**src/rtl/texture_loader_if.sv**
```systemverilog
// Texture loader signal bundle: start/status, SPI flash pins and texture memory write port.
interface texture_loader_if #(
  parameter int ADDR_BITS = 13
);
  logic                 start;
  logic                 busy;
  logic                 tex_ready;
  logic                 spi_csb;
  logic                 spi_sclk;
  logic                 spi_mosi;
  logic                 spi_miso;
  logic                 tex_we;
  logic [ADDR_BITS-1:0] tex_addr;
  logic [7:0]           tex_data;

  modport master (
    input  start, spi_miso,
    output busy, tex_ready, spi_csb, spi_sclk, spi_mosi, tex_we, tex_addr, tex_data
  );

  modport slave (
    output start, spi_miso,
    input  busy, tex_ready, spi_csb, spi_sclk, spi_mosi, tex_we, tex_addr, tex_data
  );
endinterface

```
**src/rtl/texture_loader.sv**
```systemverilog
// Boot-time loader: SPI READ 0x03 + 24-bit base, streams 2**ADDR_BITS bytes into texture memory.
// Accept to tex_ready = 64 + 16*2**ADDR_BITS + 1 clk; start is ignored while busy, no backpressure.
module texture_loader #(
  parameter int          ADDR_BITS  = 13,
  parameter logic [23:0] FLASH_BASE = 24'h000000
) (
  input logic              clk,
  input logic              reset_n,
  texture_loader_if.master bus
);

  typedef enum logic [2:0] {
    IDLE   = 3'd0,
    CMD    = 3'd1,
    ADDR   = 3'd2,
    DATA   = 3'd3,
    FINISH = 3'd4,
    DONE   = 3'd5
  } state_t;

  localparam logic [31:0]          HDR      = {8'h03, FLASH_BASE};
  localparam logic [ADDR_BITS-1:0] ADDR_MAX = '1;
  localparam logic [ADDR_BITS-1:0] ADDR_ONE = ADDR_BITS'(1);

  state_t               state_q, state_d;
  logic                 phase_q, phase_d;
  logic [4:0]           bit_cnt_q, bit_cnt_d;
  logic [31:0]          sh_q, sh_d;
  logic [7:0]           rx_q, rx_d;
  logic                 csb_q, csb_d;
  logic                 sclk_q, sclk_d;
  logic                 mosi_q, mosi_d;
  logic                 busy_q, busy_d;
  logic                 ready_q, ready_d;
  logic                 we_q, we_d;
  logic [ADDR_BITS-1:0] addr_q, addr_d;
  logic [7:0]           data_q, data_d;

  always_comb begin
    state_d   = state_q;
    phase_d   = phase_q;
    bit_cnt_d = bit_cnt_q;
    sh_d      = sh_q;
    rx_d      = rx_q;
    csb_d     = csb_q;
    sclk_d    = sclk_q;
    mosi_d    = mosi_q;
    busy_d    = busy_q;
    ready_d   = ready_q;
    we_d      = 1'b0;
    addr_d    = addr_q;
    data_d    = data_q;

    case (state_q)
      IDLE, DONE: begin
        if (bus.start) begin
          state_d   = CMD;
          csb_d     = 1'b0;
          busy_d    = 1'b1;
          ready_d   = 1'b0;
          addr_d    = '0;
          phase_d   = 1'b0;
          sclk_d    = 1'b0;
          bit_cnt_d = 5'd0;
          mosi_d    = HDR[31];
          sh_d      = {HDR[30:0], 1'b0};
        end
      end

      CMD, ADDR, DATA: begin
        // Address advances on the edge that drops the write strobe.
        if (state_q == DATA && we_q) begin
          addr_d = addr_q + ADDR_ONE;
        end
        if (!phase_q) begin
          phase_d = 1'b1;
          sclk_d  = 1'b1;
        end else begin
          phase_d   = 1'b0;
          sclk_d    = 1'b0;
          bit_cnt_d = bit_cnt_q + 5'd1;
          if (state_q == CMD) begin
            mosi_d = sh_q[31];
            sh_d   = {sh_q[30:0], 1'b0};
            if (bit_cnt_q == 5'd7) begin
              state_d   = ADDR;
              bit_cnt_d = 5'd0;
            end
          end else if (state_q == ADDR) begin
            mosi_d = sh_q[31];
            sh_d   = {sh_q[30:0], 1'b0};
            if (bit_cnt_q == 5'd23) begin
              state_d   = DATA;
              bit_cnt_d = 5'd0;
              mosi_d    = 1'b0;
            end
          end else begin
            rx_d = {rx_q[6:0], bus.spi_miso};
            if (bit_cnt_q == 5'd7) begin
              bit_cnt_d = 5'd0;
              we_d      = 1'b1;
              data_d    = rx_d;
              // Last byte keeps tex_addr at max instead of wrapping.
              if (addr_q == ADDR_MAX) begin
                state_d = FINISH;
              end
            end
          end
        end
      end

      FINISH: begin
        state_d = DONE;
        csb_d   = 1'b1;
        sclk_d  = 1'b0;
        mosi_d  = 1'b0;
        busy_d  = 1'b0;
        ready_d = 1'b1;
      end

      default: begin
        state_d = IDLE;
        csb_d   = 1'b1;
        sclk_d  = 1'b0;
        busy_d  = 1'b0;
      end
    endcase
  end

  always_ff @(posedge clk or negedge reset_n) begin
    if (!reset_n) begin
      state_q   <= IDLE;
      phase_q   <= 1'b0;
      bit_cnt_q <= 5'd0;
      sh_q      <= 32'd0;
      rx_q      <= 8'd0;
      csb_q     <= 1'b1;
      sclk_q    <= 1'b0;
      mosi_q    <= 1'b0;
      busy_q    <= 1'b0;
      ready_q   <= 1'b0;
      we_q      <= 1'b0;
      addr_q    <= '0;
      data_q    <= 8'd0;
    end else begin
      state_q   <= state_d;
      phase_q   <= phase_d;
      bit_cnt_q <= bit_cnt_d;
      sh_q      <= sh_d;
      rx_q      <= rx_d;
      csb_q     <= csb_d;
      sclk_q    <= sclk_d;
      mosi_q    <= mosi_d;
      busy_q    <= busy_d;
      ready_q   <= ready_d;
      we_q      <= we_d;
      addr_q    <= addr_d;
      data_q    <= data_d;
    end
  end

  assign bus.spi_csb   = csb_q;
  assign bus.spi_sclk  = sclk_q;
  assign bus.spi_mosi  = mosi_q;
  assign bus.busy      = busy_q;
  assign bus.tex_ready = ready_q;
  assign bus.tex_we    = we_q;
  assign bus.tex_addr  = addr_q;
  assign bus.tex_data  = data_q;

endmodule

```
**src/flat_wrapper.sv**
```systemverilog
// flat-port wrapper written by rule: the top's interface ports become plain ports
module texture_loader_flat 
#(
  parameter int          ADDR_BITS  = 13,
  parameter logic [23:0] FLASH_BASE = 24'h000000
)
  (clk, reset_n, bus_start, bus_spi_miso, bus_busy, bus_tex_ready, bus_spi_csb, bus_spi_sclk, bus_spi_mosi, bus_tex_we, bus_tex_addr, bus_tex_data);
  texture_loader_if #(.ADDR_BITS(ADDR_BITS)) bus_i ();
  input logic clk;
  input logic reset_n;
  input wire logic [$bits(bus_i.start)-1:0] bus_start;
  input wire logic [$bits(bus_i.spi_miso)-1:0] bus_spi_miso;
  output wire logic [$bits(bus_i.busy)-1:0] bus_busy;
  output wire logic [$bits(bus_i.tex_ready)-1:0] bus_tex_ready;
  output wire logic [$bits(bus_i.spi_csb)-1:0] bus_spi_csb;
  output wire logic [$bits(bus_i.spi_sclk)-1:0] bus_spi_sclk;
  output wire logic [$bits(bus_i.spi_mosi)-1:0] bus_spi_mosi;
  output wire logic [$bits(bus_i.tex_we)-1:0] bus_tex_we;
  output wire logic [$bits(bus_i.tex_addr)-1:0] bus_tex_addr;
  output wire logic [$bits(bus_i.tex_data)-1:0] bus_tex_data;
  assign bus_i.start = bus_start;
  assign bus_i.spi_miso = bus_spi_miso;
  assign bus_busy = bus_i.busy;
  assign bus_tex_ready = bus_i.tex_ready;
  assign bus_spi_csb = bus_i.spi_csb;
  assign bus_spi_sclk = bus_i.spi_sclk;
  assign bus_spi_mosi = bus_i.spi_mosi;
  assign bus_tex_we = bus_i.tex_we;
  assign bus_tex_addr = bus_i.tex_addr;
  assign bus_tex_data = bus_i.tex_data;
  texture_loader #(.ADDR_BITS(ADDR_BITS), .FLASH_BASE(FLASH_BASE)) u_core (.clk(clk), .reset_n(reset_n), .bus(bus_i));
endmodule
```
**config.mk**
```make
export PLATFORM = asap7
export DESIGN_NAME = texture_loader_flat
export DESIGN_NICKNAME = d
export VERILOG_FILES = /design/src/rtl/texture_loader_if.sv /design/src/rtl/texture_loader.sv /design/src/flat_wrapper.sv
export SDC_FILE = /design/constraint.sdc
export NUM_CORES = 1
export LEC_CHECK = 0
export ABC_AREA = 1
export BUFFER_PORTS_ARGS = -buffer_cell BUFx4_ASAP7_75t_R
export CORE_MARGIN = 1.5
export CORE_UTILIZATION = 40
export CORNER = TC
export CTS_BUF_LIST = BUFx8_ASAP7_75t_R
export DETAILED_ROUTE_END_ITERATION = 8
export PLACE_DENSITY = 0.65
export SETUP_SLACK_MARGIN = 10.0
export SYNTH_ARGS = -nofsm -noshare
export SYNTH_HDL_FRONTEND = slang
export SYNTH_SLANG_ARGS = --single-unit
```
**constraint.sdc**
```tcl
# times in ps, capacitances in fF
create_clock -name clk -period 570 [get_ports clk]
set_input_delay 114 -clock clk [delete_from_list [all_inputs] [get_ports clk]]
set_output_delay 114 -clock clk [all_outputs]
set_load 2 [all_outputs]
```
# == Word-level counts from Yosys, hierarchy flattened ==
# Cells that the tools add are included.
# classes
n_shift,0
muxes,42
eq_ne,16
n_mul,0
bitwise_logic,3
add_sub_neg,2
magnitude_cmp,0
n_reduce_logical,17
n_div,0
# ops
op,count
$mux 32,4
$pmux 32 s2,1
$mux 5,6
$mux 13,2
$pmux 13 s2,1
$mux 3,8
$add 13x1->13 const B,1
$eq 13x13->1 const B,1
$mux 1,12
$reduce_and 4->1,3
$pmux 1 s2,5
$pmux 5 s2,1
$pmux 3 s3,1
$eq 3x2->1 const B,2
$eq 3x3->1 const B,2
$ne 3x1->1 const B,2
$reduce_and 2->1,3
$reduce_and 3->1,2
$reduce_and 6->1,1
$add 5x1->5 const B,1
$eq 5x3->1 const B,1
$eq 5x5->1 const B,1
$reduce_and 5->1,1
$ne 2x1->1 const B,2
13 further kinds,16
# word_totals
mem_count,0
ramBits,0
latch_bits,0
register_bits,75
mem_bits_ro,0
in_bits,4

# == Depth between registers and ports, before layout ==
# Gate-level depths: netlist (run 1).
# depth
depth_word,7
ltp_mapped,10
ltp_nobuf,9

# == Least setup slack after synthesis (run 1) ==
# No wires, ideal clock.
# synth_path
path_kind,register to register
from,register u_core.state_q[1]
to,register u_core.sh_q[25]
synth_period_minus_slack_ps,276.5
slack_ps,293.5
setup_ps,19.0
arrival_ps,257.5
stages_incl_launch_ff,7
path_cell_list,DFFASRHQNx1 INVx4 NAND2x2 NOR2x1 INVx1 NAND2x1 OA21x2
# synth_between
elab_chain_len,4
word_cells_on_any_way,15
# synth_lines
item,line_no,rtl
"start, declared",texture_loader.sv:25,"state_t state_q, state_d;"
"start signal, assigned",texture_loader.sv:146,state_q <= state_d;
"$eq 3x2->1, or another cell as far along","texture_loader.sv:54, texture_loader.sv:89",
"$reduce_or 3->1, or another cell as far along",texture_loader.sv:54,case (state_q)
"$ne 3x1->1 (no source line), or another cell as far along",--,
$reduce_and 4->1 (no source line) or $pmux 32 s2 (tied branches),--,
"end signal, assigned",texture_loader.sv:135,sh_q <= 32'd0;
"end signal, assigned",texture_loader.sv:149,sh_q <= sh_d;
"end, declared",texture_loader.sv:28,"logic [31:0] sh_q, sh_d;"
# Parallel ways exist; a longest one is shown, timed or not. The select of a mux whose other input is x is not followed.
# A chain may end at the register's enable or synchronous reset.

# == Worst setup path after layout (run 1) ==
# layout_path
from,register u_core.state_q[2]
to,"register u_core.addr_q[10], in the netlist u_core.bus.tex_addr[10]"
# layout_between
elab_chain_len,4
word_cells_on_any_way,13
# layout_lines
item,line_no,rtl
"$eq 3x2->1, or another cell as far along",texture_loader.sv:54,
"$reduce_or 3->1, or another cell as far along",texture_loader.sv:54,
"$ne 2x1->1 (no source line), or another cell as far along",--,
$reduce_and 3->1 (no source line),--,
"end signal, assigned",texture_loader.sv:157,addr_q <= addr_d;
"end, declared",texture_loader.sv:36,"logic [ADDR_BITS-1:0] addr_q, addr_d;"
# Parallel ways exist; a longest one is shown, timed or not.

==> results of run 1 <==
-- metal layers --
layer,routed length [um],up-vias,global-route usage [%]
M7,0,-,0
M6,0,0,0
M5,16,0,1.27
M4,44,20,1.58
M3,341,100,10.3
M2,286,1507,11.5
M1,-,1036,-
-- cell usage after synthesis, drive strengths merged (3+ instances only) --
master,n,area (um^2)
AND3,7,0.612
AO21,32,2.80
AOI21,10,1.17
BUF,8,0.962
DFFASRHQN,50,19.0
INV,55,2.58
NAND2,36,3.38
NAND3,3,0.481
NOR2,45,4.23
OA21,8,0.816
OAI21,14,1.63
OAI22,14,2.04
OR3,4,0.350
XOR2,4,0.642
-- sequential cells by signal, summed over array words and instances (netlist names) --
signal,cells
u_core.sh_q,7
u_core.state_q,3
u_core.bus.spi_csb,1
u_core.rx_q,7
u_core.bus.spi_mosi,1
u_core.bus.tex_addr,13
u_core.bus.tex_we,1
u_core.bus.tex_data,8
u_core.bus.busy,1
u_core.bit_cnt_q,5
u_core.bus.tex_ready,1
u_core.phase_q,1
u_core.bus.spi_sclk,1
-- final timing paths --
kind,from,endpoint,slack [ps],cells past startpoint
max,u_core.state_q[2],u_core.bus.tex_addr[10],192,8
min,u_core.sh_q[26],u_core.sh_q[27],57,1
max reg2reg,u_core.state_q[2],u_core.bus.tex_addr[10],192,8
min reg2reg,u_core.sh_q[26],u_core.sh_q[27],57,1
max in group asynchronous,reset_n,u_core.bus.spi_csb,418,1
min in group asynchronous,reset_n,u_core.bus.tex_data[4],82,1
-- kinds of logic (layout without fill, tap and decap cells) --
logic type             Yosys count  count (layout)  synth area share [%]
AO/OA/AOI/OAI                   78              78                  20.5
XOR/XNOR                         5               5                  1.94
buffers and inverters           63              93                  8.58
flip-flops                      50              50                  45.9
other                            1              50                 0.106
AND/OR/NAND/NOR                 99              99                  23.0
-- metrics by stage --
step                      power (mW)  hold slack, ps  cells  area, um^2  setup slack [ps]
after floorplan                0.294            54.2    345        43.4               294
after global placement         0.309            57.4    441        47.7               199
after detailed placement       0.311            58.3    441        47.7               192
after CTS                      0.380            57.8    449        48.8               191
after global routing           0.394            59.2    449        48.8               172
final                          0.377            57.5    449        48.8               192
-- power by group --
part | switching [mW] | internal [mW]
combinational | 0.119 | 0.0631
sequential | 0.0221 | 0.105
clock | 0.0359 | 0.0325
total | 0.177 | 0.200
-- area by class of cell --
| type | instances | area [um^2] | area share (%) |
|---|---|---|---|
| sequential | 50 | 19.0 | 38.8 |
| multi-input combinational | 182 | 18.7 | 38.4 |
| timing repair buffer | 30 | 3.06 | 6.27 |
| inverter | 55 | 2.58 | 5.29 |
| tie | 50 | 2.19 | 4.48 |
| tap | 74 | 2.16 | 4.42 |
| clock buffer | 5 | 0.875 | 1.79 |
| clock inverter | 3 | 0.248 | 0.508 |
==> summary.md, run 1 <==
| Metric | Value |
|---|---|
| CP Max Fanout | `11` |
| Post-synth cell types | `27` |
| Clk root buf | `BUFx8` |
| Core box area | `around 100 um^2` |
| 1st-iter DRT viols | `40` |
| WL/cell | `~1.5 um` |
| Commonest non-fill, non-tap cells in the layout | `INVx1, DFFASRHQNx1, TIEHIx1` |
| Ant diodes | `0` |
| Slew margin rel. | `between 50% and 60%` |
| Ys async rst share | `100%` |
| Maximum clock frequency | `~2600 MHz` |
| Vias in the first global route | `approximately 2,500` |
| Fillers | `~530` |
| Layout Skew | `~3.4 ps` |
| Status | `finished clean` |
| Ys Warns | `1` |
| Slew of the pin with the lowest slew margin | `152 ps` |
| # DRC | `0` |
| I/O Pins | `31` |
| Fin crit period | `378 ps` |
| Clock buffer count from CTS | `5` |
| Final Util | `between 40% and 50%` |
| Leak | `34.7 nW` |
| Post-CTS resize count | `0` |
| CP startpoint kind | `flip-flop` |
| Total number of vias | `between 2,000 and 3,000` |
| Chip width | `13.2 um` |
| Top delay family on crit path | `simple AND/OR/NAND/NOR gates` |
| Critical Path RT | `between 600 and 700 ps` |
| Die Y | `roughly 13 um` |
| First drt pass iteration count | `4` |
| Register area share after synthesis | `between 40% and 50%` |
| Crit path arrival time | `between 400 and 500 ps` |
| Number of routed nets with antenna violations | `0` |
| PwrDens | `just under 8000 mW/mm^2` |
| Crit-path most repeated cell | `NOR2x1` |
| IO buf count | `30` |
| First-pass GRT wire length | `1180 um` |
| Period utilization | `66.3%` |
| CP max stage cell | `DFFASRHQNx1` |
| Maximum clock path buffer count | `2` |
| Crit Path Category | `reg2reg` |
| Gr ovfl total | `0` |
| RSZ-0062 raised after global routing | `no` |
| Crit path buf inv count | `3` |
| Max-cap violation count | `0` |
| Netlist Area Pre-Place | `slightly above 40 um^2` |
| CTS Sinks | `50` |
| Vias per cell | `5.93` |
| Primary FF master, synth | `DFFASRHQNx1` |
| Final Hold Viols | `0` |
| Worst-path cell chain | `INVx5 > AO21x1 > INVx3 > NOR2x1 > NOR2x1 > INVx1 > NOR2x1 > NOR2x2` |
| Pin count of the biggest net entering global routing | `51` |
| Syn avg cell area | `approximately 0.14 um^2` |
| # setup viols final | `0` |
| Hold crit path type | `reg2reg` |
| CTS tree | `built` |
| Final slew viol count | `0` |
| Setup repair bufs after CTS | `0` |
| Clk slew on worst S/H paths | `approximately 20 ps` |
| Final wirelength | `between 600 and 700 um` |
| Critical Path Sink Type | `flip-flop` |
| Crit path largest cell delay | `a little under 100 ps` |
| DP Wirelength | `between 500 and 600 um` |
| # hold bufs at CTS | `0` |
| GP Congestion | `0.520` |
| Share of cells above drive strength 1 | `a little under a fifth` |
| #FFs+latches synth | `50` |
| Cell count after synthesis | `slightly below 300` |
| H-tree depth | `2` |
| Worst vdd ir | `roughly 2900 uV` |
| Site Rows | `37` |
| Total Routing Usage GR | `under 10%` |
| Initial core utilization | `around two fifths` |
| Fin nets | `roughly 380` |
| Die Area | `~170 um^2` |
| Area Growth Syn to Fin | `18.2%` |
| Fin Setup TNS | `0 ps` |
| Worst skew pair latency | `roughly 50 ps` |
Power figures use the tool's default switching activity.
==> inputs of run 2 (changes only) <==
Settings changed: ABC_AREA 1 to 0.
Clock period 570 ps to 355 ps, I/O delays scaled along.
==> run 2 against run 1 <==
  * First-iteration DRC count up 120%
  * Final cell count down 7.6%
  * Via count up 1.1%
  * Count of clock-buffer cells in the layout up 1
  * Flip-flop and latch count unchanged
  * Worst hold slack worse by 17 ps
  * Clock power up 64%
  * Wire length up 1.0%
  * Critical endpoint is now u_core.bus.tex_data[0]
==> summary.md, run 2 <==
| Metric | Value |
|---|---|
| Total number of vias | `~2,700` |
| Vias in the first global route | `2,379` |
| Setup repair bufs after CTS | `0` |
| Final wirelength | `695 um` |
| Clk slew on worst S/H paths | `19 ps` |
| Number of routed nets with antenna violations | `0` |
| Die Area | `~160 um^2` |
| # hold bufs at CTS | `0` |
| Core box area | `about 91 um^2` |
| I/O Pins | `31` |
| DP Wirelength | `approximately 510 um` |
| Gr ovfl total | `0` |
| Vias per cell | `around 6.5` |
| Total Routing Usage GR | `a little over 5%` |
| Chip width | `between 10 and 15 um` |
| Worst reg-to-reg setup slack | `roughly 47 ps` |
| CP max stage cell | `DFFASRHQNx1` |
| Share of cells above drive strength 1 | `between 20% and 30%` |
| Total power | `between 0.6 and 0.7 mW` |
| Register area share after synthesis | `50.3%` |
| Period utilization | `86.8%` |
| Primary FF master, synth | `DFFASRHQNx1` |
| Netlist Area Pre-Place | `37.7 um^2` |
| Critical Path Sink Type | `flip-flop` |
| Slew margin rel. | `between 60 and 70%` |
| RSZ-0062 raised after global routing | `no` |
| CP startpoint kind | `flip-flop` |
| Worst skew pair latency | `~50 ps` |
| Maximum clock frequency | `3250 MHz` |
| Fin nets | `approximately 350` |
| Worst vdd ir | `between 3000 and 4000 uV` |
| Post-CTS resize count | `0` |
| CP Launch Point | `u_core.state_q[0]` |
| Ant diodes | `0` |
| Setup WS pre-CTS | `approximately 50 ps` |
| Layout Skew | `approximately 3.2 ps` |
| Initial core utilization | `between 40% and 50%` |
| Leak | `roughly 34 nW` |
| Slew of the pin with the lowest slew margin | `121 ps` |
| Ys Warns | `1` |
| Final worst slack | `between 40 and 50 ps` |
| GP Congestion | `0.537` |
| Pin count of the biggest net entering global routing | `51` |
| # setup viols final | `0` |
| Ys async rst share | `100%` |
| Crit Path Category | `reg2reg` |
| H-tree depth | `2` |
| Site Rows | `35` |
| Crit path arrival time | `approximately 340 ps` |
| Hold crit path type | `in2async` |
| Top delay family on crit path | `simple AND/OR/NAND/NOR gates` |
| First-pass GRT wire length | `between 1000 and 1500 um` |
| # DRC | `0` |
| First drt pass iteration count | `3` |
| Maximum clock path buffer count | `2` |
| CTS Sinks | `50` |
| Worst-path cell chain | `INVx1 > AND3x1 > AND2x2 > NAND2x1 > AO21x1` |
| Post-synth top area cell | `DFFASRHQNx1` |
| Syn avg cell area | `~0.15 um^2` |
| Crit path largest cell delay | `about 100 ps` |
| 1st-iter DRT viols | `89` |
| Max-cap violation count | `0` |
| Clock buffer count from CTS | `5` |
| Area Growth Syn to Fin | `22.1%` |
| Crit path buf inv count | `1` |
| Clk root buf | `BUFx8` |
| CTS tree | `built` |
| Final Hold Viols | `0` |
| Status | `finished clean` |
| Cell count after synthesis | `between 200 and 300` |
| Synth area leaders | `DFFASRHQNx1, AOI21x1, AND3x1, INVx1, AO21x1` |
| Post-synth top cells | `DFFASRHQNx1, INVx1, AND3x1, AO21x1, AOI21x1` |
| Fin Setup TNS | `0 ps` |
| Top cell type's share of synthesized area | `between 50 and 60%` |
| Critical Path RT | `387 ps` |
| IO buf count | `30` |
| #FFs+latches synth | `50` |
| Reg2reg start | `u_core.state_q[0]` |
| Most common cell in the synthesized netlist | `DFFASRHQNx1` |
| Max reg flops | `13` |
| Die Y | `approximately 13 um` |
| PwrDens | `between 10,000 and 15,000 mW/mm^2` |
| CP Max Fanout | `11` |
| Final slew viol count | `0` |
| Fin crit period | `between 300 and 400 ps` |
| WL/cell | `approximately 1.7 um` |
| Post-synth cell types | `30` |
| Commonest non-fill, non-tap cells in the layout | `DFFASRHQNx1, TIEHIx1, INVx1` |
## run 2: per-layer routing
layer / routed length, um / up-vias / GRT usage, %
M7: 0 / - / 0
M2: 287 / 1563 / 12.1
M6: 0 / 0 / 0
M4: 44 / 21 / 1.65
M1: - / 1000 / -
M5: 17 / 0 / 1.37
M3: 346 / 107 / 10.3
## run 2: path summary, 6_finish.rpt
check,to,depth (start not counted)
min,u_core.sh_q[26],1
max in group asynchronous,u_core.bus.spi_csb,1
min reg2reg,u_core.bus.spi_csb,1
max,u_core.bus.tex_data[0],5
min in group clk,u_core.rx_q[0],2
max reg2reg,u_core.bus.tex_data[0],5
## run 2: kinds of logic (layout without fill, tap and decap cells)
group / count (synthesis) / after routing / synth area share [%]
AOI/OAI and AO/OA: 76 / 76 / 22.4
xor gates and xnor gates: 3 / 3 / 1.35
adders and majority gates: 1 / 1 / 0.348
buffers and inverters: 54 / 90 / 7.27
DFF: 50 / 50 / 50.3
other: 1 / 50 / 0.116
and+or+nand+nor: 75 / 75 / 18.3
## run 2: final cells by class
class | instances | area (um^2)
fill | 505 | 45.3
timing repair buffer | 39 | 3.85
tie | 50 | 2.19
clock buffer | 6 | 1.05
multi-input combinational | 155 | 16.0
inverter | 44 | 1.92
sequential | 50 | 19.0
clock inverter | 1 | 0.0729
tap | 70 | 2.04
## run 2: where the power goes
| part | switching [mW] | internal, mW |
|---|---|---|
| Clock | 0.0531 | 0.0588 |
| Combinational | 0.136 | 0.122 |
| Sequential | 0.0539 | 0.225 |
| Total | 0.243 | 0.406 |
## run 2: metrics by stage
step,hold WS [ps],cell area (um^2),instances,utilization [%]
after floorplan,44.3,39.9,309,-
after global placement,58.2,44.9,408,49.2
after detailed placement,58.5,44.9,408,49.2
after CTS,43.5,46.1,415,50.4
after global routing,43.5,46.1,415,50.4
final,40.3,46.1,415,50.4
==> inputs of run 3 (changes only) <==
Settings changed: PLACE_DENSITY 0.65 to 0.56.
==> run 3 against run 2 <==
  * Largest power group unchanged
  * Flip-flop and latch count unchanged
  * Clock power about the same
  * Combinational power shrank 2%
  * Count of clock-buffer cells in the layout decreased by 1
  * Wire length rose by 0.72%
  * Critical path depth is the same
  * Highest routed layer unchanged
  * Fmax is 4.7% higher
  * Sequential power barely moved
  * Design area is 0.19% lower
==> summary.md, run 3 (synthesis results as in run 2) <==
| Metric | Value |
|---|---|
| Status | `finished clean` |
| Maximum clock path buffer count | `2` |
| CP startpoint kind | `flip-flop` |
| Reg2reg start | `u_core.state_q[2]` |
| Min Hold Slack | `between 30 and 40 ps` |
| M2 Usage GRT | `12.1%` |
| Critical Path RT | `approximately 400 ps` |
| Critical Path Sink Type | `flip-flop` |
| Vias in the first global route | `between 2,000 and 2,500` |
| Period utilization | `~83%` |
| Initial core utilization | `about two fifths` |
| Worst skew pair latency | `about 50 ps` |
| Clk slew on worst S/H paths | `20 ps` |
| Ant diodes | `0` |
| Pin count of the biggest net entering global routing | `51` |
| Maximum clock frequency | `~3400 MHz` |
| M4 Use GR | `1.60%` |
| First-pass GRT wire length | `about 1200 um` |
| Fin crit period | `294 ps` |
| Max-cap violation count | `0` |
| CP Max Fanout | `9` |
| Final wirelength | `approximately 700 um` |
| Die Area | `roughly 160 um^2` |
| DP Wirelength | `between 500 and 600 um` |
| Cell Area, Placed | `approximately 45 um^2` |
| M3 GRT Util | `10.8%` |
| # DRC | `0` |
| CTS Sinks | `50` |
| IO buf count | `30` |
| Crit path arrival time | `approximately 340 ps` |
| GP Congestion | `0.548` |
| Commonest non-fill, non-tap cells in the layout | `DFFASRHQNx1, TIEHIx1, INVx1` |
| WL/cell | `1.69 um` |
| Leak | `between 30 and 40 nW` |
| Die Y | `about 13 um` |
| Fin Setup TNS | `0 ps` |
| Number of routed nets with antenna violations | `0` |
| Share of cells above drive strength 1 | `21.2%` |
| Final slew viol count | `0` |
| # hold bufs at CTS | `0` |
| RSZ-0062 raised after global routing | `no` |
| Area Growth Syn to Fin | `21.9%` |
| Layout Skew | `2.61 ps` |
| Total number of vias | `~2,600` |
| Clk root buf | `BUFx8` |
| I/O Pins | `31` |
| Clock buffer count from CTS | `5` |
| Setup repair bufs after CTS | `0` |
| Gr ovfl total | `0` |
| H-tree depth | `2` |
| Post-CTS resize count | `0` |
| 1st-iter DRT viols | `between 50 and 60` |
| Total Routing Usage GR | `under 10%` |
| Reg-to-Reg End | `u_core.state_q[0]` |
| Site Rows | `35` |
| Slew of the pin with the lowest slew margin | `143 ps` |
| Worst vdd ir | `3470 uV` |
| Chip width | `about 13 um` |
| Max reg flops | `13` |
| Core box area | `between 90 and 100 um^2` |
| Final Hold Viols | `0` |
| Slew margin rel. | `a little under three fifths` |
| FF-to-FF path depth | `5` |
| Final instance area | `~46 um^2` |
| Crit Path Category | `reg2reg` |
| Total power | `~0.64 mW` |
| First drt pass iteration count | `4` |
| Hold crit path type | `in2async` |
| CTS tree | `built` |
| Vias per cell | `around 6.3` |
| Top Usage Layer GRT | `M2` |
| CP Launch Point | `u_core.state_q[2]` |
| Worst reg-to-reg setup slack | `between 60 and 70 ps` |
| Fin nets | `around 350` |
| PwrDens | `around 14,000 mW/mm^2` |
| # setup viols final | `0` |
run 3: how the worst max path moves through the flow:
stage,to,slack (ps),cells after the start
after detailed placement,u_core.bus.tex_addr[10],60,5
after global placement,u_core.bus.tex_addr[10],64,5
after CTS,u_core.state_q[0],62,5
final,u_core.state_q[0],61,5
after global routing,u_core.state_q[0],50,6
after floorplan,u_core.bus.tex_addr[10],71,5
run 3: per-stage QoR:
stage	util [%]	cells	setup slack, ps
finish	50.3	415	60.9
global route	50.3	415	50.0
CTS	50.3	415	61.5
detailed placement	49.1	407	60.0
global placement	49.1	407	63.6
floorplan	-	309	70.9
run 3: critical path, stage by stage (launching register included):
cell and delay, ps:
DFFASRHQNx1 92, XNOR2x1 40, AND3x1 33, AOI221x1 44, AO32x1 51, OR3x1 29
run 3: layer usage:
metal | wire (um) | vias up
M1 | - | 999
M2 | 293 | 1454
M3 | 342 | 122
M4 | 44 | 22
M5 | 18 | 0
M6 | 0 | 0
M7 | 0 | -
run 3: final cells by class:
type	instances	area, um^2
inverters	44	1.92
repair buffers	38	3.76
multi-input cells	155	16.0
clock buffers	5	0.875
fillers	475	45.4
flip-flops and latches	50	19.0
clock inverters	3	0.248
well taps	70	2.04
tie cells	50	2.19
run 3: report_power, final:
part	leakage (nW)	switching [mW]	internal, mW
logic	24.4	0.133	0.120
registers	8.26	0.0541	0.225
clock network	1.48	0.0599	0.0522
